## src/rtl/ex_wb.sv

```systemverilog
// Execute stage and EX/WB pipeline register. Computes the one-hot-selected ALU
// result and can feed the previous result back to either operand.
module ex_wb #(
    parameter int XLEN  = 32,
    parameter int CNT_W = 32
) (
    input  logic             clk,
    input  logic             rst,
    input  logic             stall,
    input  logic             flush,
    input  logic [4:0]       rd_addr_in,
    input  logic [XLEN-1:0]  rs1_in,
    input  logic [XLEN-1:0]  rs2_in,
    input  logic [XLEN-1:0]  imm_in,
    input  logic             writeback_en_in,
    input  logic             alu_rs2_reg_in,
    input  logic             rs1_alu_loopback_in,
    input  logic             rs2_alu_loopback_in,
    input  logic             add_en_in,
    input  logic             sub_en_in,
    input  logic             xor_en_in,
    input  logic             or_en_in,
    input  logic             and_en_in,
    output logic [4:0]       rd_addr_out,
    output logic [XLEN-1:0]  result_out,
    output logic             writeback_en_out,
    output logic [CNT_W-1:0] retired_cnt
);

    logic [XLEN-1:0] op_a;
    logic [XLEN-1:0] rs2_path;
    logic [XLEN-1:0] op_b;
    logic [XLEN-1:0] alu_result;
    logic            wb_commit;

    // Loopback taps the registered result, so a dependent instruction on the
    // very next cycle needs no bubble.
    assign op_a     = rs1_alu_loopback_in ? result_out : rs1_in;
    assign rs2_path = rs2_alu_loopback_in ? result_out : rs2_in;
    assign op_b     = alu_rs2_reg_in ? rs2_path : imm_in;

    always_comb begin
        // NOTE: default assigned first, so every path drives alu_result (no latch)
        // and the all-enables-low case yields 0.
        alu_result = '0;
        if (add_en_in)      alu_result = op_a + op_b;
        else if (sub_en_in) alu_result = op_a - op_b;
        else if (xor_en_in) alu_result = op_a ^ op_b;
        else if (or_en_in)  alu_result = op_a | op_b;
        else if (and_en_in) alu_result = op_a & op_b;
    end

    // Writes to x0 are dropped here so the register file never sees them.
    assign wb_commit = writeback_en_in && (rd_addr_in != 5'd0);

    always_ff @(posedge clk) begin
        // NOTE: non-blocking assignments make every register sample pre-edge
        // values, which is what lets loopback read the previous result.
        if (rst) begin
            rd_addr_out      <= '0;
            result_out       <= '0;
            writeback_en_out <= 1'b0;
            retired_cnt      <= '0;
        end else if (flush) begin
            rd_addr_out      <= '0;
            result_out       <= '0;
            writeback_en_out <= 1'b0;
        end else if (!stall) begin
            rd_addr_out      <= rd_addr_in;
            result_out       <= alu_result;
            writeback_en_out <= wb_commit;
            if (wb_commit) retired_cnt <= retired_cnt + 1'b1;
        end
    end

endmodule

```

## config.mk

```make
export PLATFORM = asap7
export DESIGN_NAME = ex_wb
export DESIGN_NICKNAME = d
export VERILOG_FILES = /design/src/rtl/ex_wb.sv
export SDC_FILE = /design/constraint.sdc
export NUM_CORES = 1
export LEC_CHECK = 0
export ABC_AREA = 1
export BUFFER_PORTS_ARGS = -buffer_cell BUFx4_ASAP7_75t_R
export CAP_MARGIN = 20
export CORE_AREA = 2.5 2.5 17.1 24.5
export CORNER = WC
export DETAILED_ROUTE_END_ITERATION = 10
export DIE_AREA = 0 0 19.6 27
export PLACE_DENSITY = 0.86
export SETUP_SLACK_MARGIN = 15.0
export SLEW_MARGIN = 20
export SYNTH_ARGS = -nofsm -noshare
export SYNTH_HDL_FRONTEND = slang
export SYNTH_SLANG_ARGS = --single-unit
```

## constraint.sdc

```tcl
# times in ps, capacitances in fF
create_clock -name clk -period 1830 [get_ports clk]
set_clock_uncertainty 20 [all_clocks]
set_input_delay 366 -clock clk [delete_from_list [all_inputs] [get_ports clk]]
set_output_delay 366 -clock clk [all_outputs]
set_load 1 [all_outputs]
```

==> run_results.csv, run 1 <==
group,metric,value,unit
worst_hold_path,hp-class,"reg2reg",
synth,yosysTopAreaCellShare,14.0,%
placed_design,io_buffers,183,
setup_path,endpoint_kind,"flip-flop",
clock_tree,postCtsHoldBufs,0,
sta,timing.final.crit_period,1122,ps
outcome,status,"finished, final reports clean",
sta,slew_headroom,25.4,%
drt,drt-initial-drc-count,233,
clock_tree,clockRootBuffer,"BUFx8",
floorplanning,die_h,27,um
sta,rsz0062_at_grt,"false",
pwr,powerDensity,1020,mW/mm2
synth,synth_nets,1789,
pwr,cellLeakagePower,2.27,uW
cells_and_area,area_delta_synth_final,11.5,%
drt,drt_wl_total,4860,um
placed_design,dp_slack,637,ps
global_routing,grt_use_total,10.8,%
clock_tree,htreeDepth,3,
setup_path,cp_data_arrival_time,1156,ps
placed_design,dp_hpwl,4010,um
clock_tree,ctsResizeCount,0,
placed_design,gp_congestion,0.651,
cells_and_area,antenna_cells,0,
synth,yosysUniqueCellTypes,44,
clock_tree,insertion_delay,81,ps
floorplanning,rows,80,
sta,fmax,0.891,GHz
drt,drc,0,
cells_and_area,fin_util,61.1,%
floorplanning,ios,184,
drt,wl_per_cell,2.46,um
sta,hold_viol,0,
clock_tree,cts_tree,"done",
drt,drt_first_pass_iters,4,
setup_path,crit_fanout,35,
pwr,peakVddDrop,562,uV
cells_and_area,layout-drive-gt1-share,28.8,%
floorplanning,dieArea,529,um2
synth,synthAdderAreaFrac,1.84,%
synth,async_reset_ff_share,0,%
synth,synth_area_leaders,"OAI21x1 (14%), DFFHQNx1 (12%), AOI21x1 (9.8%)",
global_routing,grt_pass1_vias,13782,
setup_path,start_kind,"primary input",
synth,synth-simple-area-share,29.8,%
synth,synth_comb_area_leader,"compound AO/OA/AOI/OAI gates",
synth,synth_compound_area_share,39.6,%
synth,yosysSeqAreaShare,11.9,%
synth,ys.flop_type,"DFFHQNx1",
drt,routed_via_density,7.47,
clock_tree,cts.reportedPaths.clkPinSlew,23,ps
setup_path,crit_type,"in2reg",
cells_and_area,fin_nets,1926,
synth,avgSynthCellArea,0.103,um2
clock_tree,cts_setup_buffers,0,
synth,yosys.area_share.xor_xnor,4.95,%
global_routing,overflow,0,
global_routing,grt_pass1_wl,7370,um
clock_tree,numCtsBuffers,9,
floorplanning,die_w,19.6,um
synth,synth-warning-count,1,
global_routing,grt_max_degree,62,
job,maxCapViolCount,0,
sta,period_share,61.3,%
synth,syn_area,172,um2
drt,vias,14745,
sta,setup_tns,0,ps
drt,postRouteAntennaNets,0,
sta,worst_slack,708,ps
sta,worstMarginPinSlew,239,ps
sta,setup_viol,0,
synth,synth_area_leader_cell,"OAI21x1",
floorplanning,start_util,54.8,%
clock_tree,ctsLongestPathBuffers,2,
sta,finalMaxSlewViolations,0,
synth,ys_ff_latch,70,
clock_tree,clkSinkCount,70,
synth,netlist_instances,1673,
floorplanning,coreArea,314,um2
setup_path,cp.required,1864,ps
[logic make-up after synthesis]
logic type | Yosys count
AOI/OAI and AO/OA | 616
xor gates and xnor gates | 53
adders and majority gates | 23
buffers and inverters | 354
DFF | 70
and+or+nand+nor | 557
[metrics by stage]
stage	cell area (um2)	power, uW	cells	hold WS [ps]
after floorplan	172	140	1673	64.2
after global placement	188	156	1957	69.3
after detailed placement	188	158	1957	69.3
after CTS	191	194	1973	69.5
after global routing	192	201	1975	75.9
final	192	195	1975	70.5
[cell type report]
cell class	instances	area, um2
Multi-Input combinational cell	1249	131
Fill cell	1651	122
Sequential cell	70	20.4
Timing Repair Buffer	192	19.6
Inverter	288	13.1
Tap cell	160	4.67
Clock buffer	12	2.33
Clock inverter	4	0.598
[placed cells by master, fill, tap and decap left out, types with 3 or more instances in the layout]
cell type  count
NAND2x2        6
NOR3x1         4
BUFx8          9
AND2x2        95
OR3x1          9
NAND3x1        7
AO22x1        13
OAI21x1      207
NAND2x1      177
AO221x1        8
DFFHQNx1      70
BUFx2          7
XNOR2x2        5
AND2x4         7
AOI221x1       5
INVx1        268
AO21x1       148
BUFx10         3
NOR2x2        13
AOI21x1      145
AOI22x1       17
INVx2         16
XOR2x2        47
OR4x1          4
OA21x2        66
INVx3          3
MAJx2         21
OR2x2         30
AND4x1         8
OA211x2        3
AND3x1        36
BUFx4        183
NOR2x1       158
[synth_stat cells (9+ instances only)]
master / instances
INVx1: 271
OAI21x1: 207
NAND2x1: 177
NOR2x1: 158
AO21x1: 148
AOI21x1: 145
AND2x2: 95
DFFHQNx1: 70
OA21x2: 66
XOR2x2: 47
BUFx2: 40
AND3x1: 36
OR2x2: 30
MAJx2: 21
AOI22x1: 17
AO22x1: 13
INVx2: 13
NOR2x2: 13
BUFx12f: 10
OR3x1: 9
[flip-flops by register name, summed over array words and instances, names as in the netlist]
signal and flops:
writeback_en_out 1, retired_cnt 32, rd_addr_out 5, result_out 32
[power by group]
part	internal (uW)	switching, uW	leakage [uW]	total (uW)
Clock	21.0	16.2	0.0522	37.2
Sequential	37.1	1.34	0.181	38.6
Combinational	47.9	69.6	2.04	120
Total	106	87.1	2.27	195
[metal layers]
metal,track usage (%),up-vias,wire [um]
M1,-,5726,-
M2,19.9,7769,1430
M3,24.4,1024,2570
M4,3.33,210,541
M5,4.37,10,291
M6,0.0341,6,5
M7,0.336,-,19
[worst max-delay path: stages]
cell,delay (ps)
BUFx4,79
BUFx2,138
OAI21x1,47
OAI21x1,33
INVx1,28
NAND2x1,36
INVx1,35
FAx1,55
NOR2x1,45
OAI21x1,42
OAI21x1,43
AOI21x1,45
NOR2x1,34
OA21x2,43
OAI21x1,21
OAI21x1,23
AOI21x1,19
[worst paths after layout]
kind                     endpoint             from  slack, ps  cells after the start
setup / recovery   result_out[26]   alu_rs2_reg_in        708                     17
hold / removal    retired_cnt[13]  retired_cnt[13]         70                      1
setup reg to reg   result_out[26]    result_out[0]       1151                     15
hold reg to reg   retired_cnt[13]  retired_cnt[13]         70                      1
(Power assumes the default switching activity.)
==> run 2, diff against run 1 <==
==> constraint.sdc (replaced) <==
# times in ps, capacitances in fF
create_clock -name clk -period 1132 [get_ports clk]
set_clock_uncertainty 20 [all_clocks]
set_input_delay 226.4 -clock clk [delete_from_list [all_inputs] [get_ports clk]]
set_output_delay 226.4 -clock clk [all_outputs]
set_load 1 [all_outputs]
==> run_results.csv, run 2 (synthesis results as in run 1) <==
group,metric,value,unit
pwr,p_seq_share,20.1,%
setup_path,crit_type,"in2reg",
clock_tree,insertion_delay,82,ps
placed_design,io_buffers,183,
sta,finalMaxSlewViolations,0,
sta,fmax,1.14,GHz
cells_and_area,area_delta_synth_final,11.5,%
placed_design,dp_hpwl,3980,um
job,maxCapViolCount,0,
clock_tree,clockRootBuffer,"BUFx8",
floorplanning,dieArea,529,um2
global_routing,overflow,0,
sta,period_share,77.3,%
sta,setup_viol,0,
cells_and_area,layout-drive-gt1-share,28.8,%
clock_tree,postCtsHoldBufs,0,
sta,timing.final.crit_period,875,ps
drt,wl_per_cell,2.43,um
cells_and_area,multi_input_area,131,um2
floorplanning,rows,80,
drt,drt_first_pass_iters,4,
drt,drc,0,
cells_and_area,seqCellArea,20.4,um2
drt,drt_wl_total,4810,um
clock_tree,cts_setup_buffers,0,
setup_path,cp.required,1167,ps
global_routing,grt_max_degree,62,
clock_tree,clkSinkCount,70,
pwr,switchingPower,140,uW
sta,hold_viol,0,
pwr,p_int,167,uW
drt,routed_via_density,7.50,
setup_path,crit_fanout,43,
worst_hold_path,hp-class,"reg2reg",
sta,setup_tns,0,ps
drt,vias,14812,
pwr,cellLeakagePower,2.27,uW
placed_design,dp_slack,184,ps
clock_tree,cts_tree,"done",
clock_tree,numCtsBuffers,9,
cells_and_area,antenna_cells,0,
floorplanning,coreArea,314,um2
cells_and_area,fin_nets,1927,
global_routing,grt_use_total,10.7,%
global_routing,grt_pass1_wl,7270,um
floorplanning,die_h,27,um
clock_tree,ctsResizeCount,0,
sta,worst_slack,257,ps
pwr,p_clk_share,18.2,%
clock_tree,htreeDepth,3,
floorplanning,ios,184,
pwr,peakVddDrop,660,uV
setup_path,start_kind,"primary input",
placed_design,gp_congestion,0.643,
sta,worstMarginPinSlew,233,ps
setup_path,cp_data_arrival_time,910,ps
cells_and_area,largestRegisters,"result_out x32, retired_cnt x32, rd_addr_out x5",
setup_path,endpoint_kind,"flip-flop",
pwr,power_frac_comb,61.7,%
pwr,switching_share,45.3,%
placed_design,placed_cell_area,189,um2
global_routing,grt_pass1_vias,13955,
outcome,status,"finished, final reports clean",
drt,drt-initial-drc-count,228,
cells_and_area,final_common_cell,"INVx1",
drt,postRouteAntennaNets,0,
pwr,powerDensity,1620,mW/mm2
cells_and_area,most-common-layout-cells,"INVx1 (268), OAI21x1 (207), BUFx4 (183)",
floorplanning,start_util,54.8,%
cells_and_area,n_fill_cell,1658,
clock_tree,cts.reportedPaths.clkPinSlew,26,ps
floorplanning,die_w,19.6,um
clock_tree,ctsLongestPathBuffers,2,
sta,slew_headroom,27.1,%
cells_and_area,final_cell_area,192,um2
sta,rsz0062_at_grt,"false",
==> run 2: changes by cell type in the layout (fill, tap and decap cells not counted), sizes merged <==
cell,before,now
BUF,204,205
==> run 2: per-stage QoR <==
stage               power (uW)  util, %  std cells  hold WS [ps]
floorplan                  225        -       1673          64.2
global placement           251     60.1       1958          68.1
detailed placement         253     60.1       1958          70.6
CTS                        308     61.0       1974          70.9
global route               320     61.1       1976          73.9
finish                     310     61.1       1976          71.5
==> run 2: final cells by class <==
cell class	count	share of cell area [%]
inverters	288	6.82
clock buffers	12	1.10
clock inverters	4	0.327
flip-flops and latches	70	10.6
well taps	160	2.43
multi-input cells	1249	68.4
repair buffers	193	10.3
==> run 2: routing by layer <==
layer | share of wire (%) | up-vias | global-route usage, % | wire length, um
M7 | 0.12 | - | 0.116 | 6
M6 | 0 | 2 | 0.0114 | 0
M5 | 7.8 | 2 | 5.47 | 374
M4 | 11 | 222 | 2.74 | 520
M3 | 51 | 1073 | 23.5 | 2470
M2 | 30 | 7785 | 19.7 | 1430
M1 | - | 5728 | - | -
==> run 2: final timing paths <==
| check | from | end | slack (ps) | cells after the start |
|---|---|---|---|---|
| max | rs1_alu_loopback_in | result_out[26] | 257 | 15 |
| max reg2reg | result_out[0] | result_out[26] | 453 | 15 |
| min reg2reg | retired_cnt[13] | retired_cnt[13] | 71 | 1 |
| min | retired_cnt[13] | retired_cnt[13] | 71 | 1 |
==> run 2: critical path: stages <==
cell and delay [ps]:
BUFx4 89, BUFx5 94, AOI21x1 38, NAND2x1 47
INVx1 32, FAx1 52, NOR2x1 43, OAI21x1 40
OAI21x1 45, AOI21x1 47, NOR2x1 37, OA21x2 44
OAI21x1 21, OAI21x1 23, AOI21x1 19
==> run 2: power by group through the flow <==
stage	Clock [uW]	Sequential, uW	Combinational (uW)
detailed placement	0	64.3	189
CTS	56.5	62.3	189
finish	56.4	62.3	191
global route	58.8	62.4	199
global placement	0	64.3	187
floorplan	0	63.8	161
==> run 3, diff against run 2 <==
==> constraint.sdc (replaced) <==
# times in ps, capacitances in fF
create_clock -name clk -period 840 [get_ports clk]
set_clock_uncertainty 20 [all_clocks]
set_input_delay 168 -clock clk [delete_from_list [all_inputs] [get_ports clk]]
set_output_delay 168 -clock clk [all_outputs]
set_load 1 [all_outputs]
==> run_results.csv, run 3 (synthesis results as in run 1) <==
group,metric,value,unit
outcome,status,"finished, final reports clean",
cells_and_area,seqCellArea,20.4,um2
placed_design,placed_cell_area,191,um2
setup_path,crit_family,"buffers and inverters",
pwr,switchingPower,192,uW
clock_tree,cts.reportedPaths.clkPinSlew,25,ps
floorplanning,start_util,54.8,%
pwr,p_seq_share,19.4,%
cells_and_area,largestRegisters,"result_out x32, retired_cnt x32, rd_addr_out x5",
clock_tree,numCtsBuffers,9,
floorplanning,die_w,19.6,um
setup_path,endpoint_kind,"flip-flop",
sta,hold_viol,0,
drt,routed_via_density,7.45,
placed_design,gp_congestion,0.651,
clock_tree,postCtsHoldBufs,0,
sta,timing.final.crit_period,743,ps
clock_tree,ctsLongestPathBuffers,2,
job,maxCapViolCount,0,
global_routing,grt_max_degree,45,
pwr,powerDensity,2220,mW/mm2
cells_and_area,area_delta_synth_final,13.0,%
setup_path,path_cells,"BUFx4, BUFx6f, BUFx2, AO21x1, INVx1, XOR2x2, NOR2x1, NAND2x1, NOR2x1, AND2x2, NAND2x1, NAND3x1, AOI21x1, OAI21x1, AOI21x1",
setup_path,crit_slowest_cell,"XOR2x2",
sta,fmax,1.35,GHz
drt,drt_wl_total,4870,um
floorplanning,coreArea,314,um2
floorplanning,ios,184,
placed_design,io_buffers,183,
clock_tree,cts_tree,"done",
clock_tree,insertion_delay,84,ps
pwr,p_int,237,uW
sta,finalMaxSlewViolations,0,
cells_and_area,most-common-layout-cells,"INVx1 (268), OAI21x1 (207), BUFx4 (183)",
global_routing,grt_pass1_vias,14098,
cells_and_area,final_common_cell,"INVx1",
floorplanning,dieArea,529,um2
pwr,power_frac_comb,60.2,%
drt,vias,14900,
clock_tree,ctsResizeCount,0,
pwr,cellLeakagePower,2.31,uW
sta,rsz0062_at_grt,"false",
setup_path,start_kind,"primary input",
cells_and_area,multi_input_area,131,um2
setup_path,cpPeakStageDelay,80,ps
setup_path,cp_data_arrival_time,779,ps
drt,wl_per_cell,2.43,um
drt,drt-initial-drc-count,273,
floorplanning,die_h,27,um
cells_and_area,fin_nets,1952,
worst_hold_path,hp-class,"reg2reg",
setup_path,crit_fanout,23,
drt,postRouteAntennaNets,0,
clock_tree,clockRootBuffer,"BUFx8",
global_routing,overflow,0,
placed_design,dp_hpwl,4070,um
setup_path,cp.required,876,ps
pwr,p_clk_share,20.3,%
sta,setup_tns,0,ps
cells_and_area,n_fill_cell,1668,
cells_and_area,final_cell_area,194,um2
cells_and_area,layout-drive-gt1-share,29.8,%
global_routing,grt_use_total,10.9,%
drt,drc,0,
clock_tree,cts_setup_buffers,0,
clock_tree,htreeDepth,3,
drt,drt_first_pass_iters,7,
pwr,peakVddDrop,1140,uV
setup_path,crit_type,"in2reg",
sta,slew_headroom,29.6,%
sta,setup_viol,0,
pwr,switching_share,44.5,%
floorplanning,rows,80,
setup_path,crit_buf_inv,4,
sta,period_share,88.4,%
sta,worstMarginPinSlew,225,ps
global_routing,grt_pass1_wl,7430,um
clock_tree,clkSinkCount,70,
cells_and_area,antenna_cells,0,
-- run 3: area by class of cell --
| type | count | share of cell area [%] |
|---|---|---|
| timing repair buffer | 218 | 11.3 |
| inverter | 288 | 6.73 |
| tap | 160 | 2.40 |
| sequential | 70 | 10.5 |
| clock inverter | 5 | 0.383 |
| multi-input combinational | 1249 | 67.5 |
| clock buffer | 11 | 1.26 |
-- run 3: worst register-to-register path: stages, from the launching register on --
cell,delay [ps]
DFFHQNx1,106
OAI21x1,25
OAI21x1,27
INVx1,26
NAND2x1,35
INVx1,33
FAx1,53
NOR2x1,46
OAI21x1,42
OAI21x1,43
AOI21x1,50
NOR2x1,37
OA21x2,44
OAI21x1,21
OAI21x1,23
AOI21x1,19
-- run 3: path summary, 6_finish.rpt --
path	start	to	slack, ps	depth (start not counted)
worst min register to register	retired_cnt[13]	retired_cnt[13]	74	1
worst max-delay path	rs1_alu_loopback_in	result_out[31]	97	15
worst max register to register	result_out[0]	result_out[26]	166	15
worst min-delay path	retired_cnt[13]	retired_cnt[13]	74	1
-- run 3: stage by stage --
step / setup WS, ps / util [%] / hold WS, ps / power [uW] / cells
after detailed placement: 24.5 / 60.9 / 71.5 / 343 / 1985
after CTS: 113 / 61.9 / 72.7 / 429 / 2001
after global routing: 83.8 / 61.9 / 77.8 / 445 / 2001
after global placement: 32.0 / 60.9 / 69.1 / 340 / 1985
after floorplan: 66.4 / - / 64.2 / 302 / 1673
final: 97.0 / 61.9 / 74.3 / 431 / 2001
-- run 3: power by group through the flow --
stage | sequential, uW | clock [uW] | combinational, uW
2_1_floorplan | 86.0 | 0 | 216
5_1_grt | 84.0 | 91.4 | 269
4_1_cts | 83.8 | 88.3 | 257
6_report | 83.8 | 87.7 | 260
3_3_place_gp | 86.5 | 0 | 253
3_5_place_dp | 86.6 | 0 | 256
-- run 3: metal layers --
metal,routed length [um],GRT usage [%],vias to the layer above
M3,2540,24.7,1056
M1,-,-,5777
M2,1430,19.8,7875
M7,0,0,-
M5,321,4.71,0
M6,0,0,0
M4,570,3.46,192
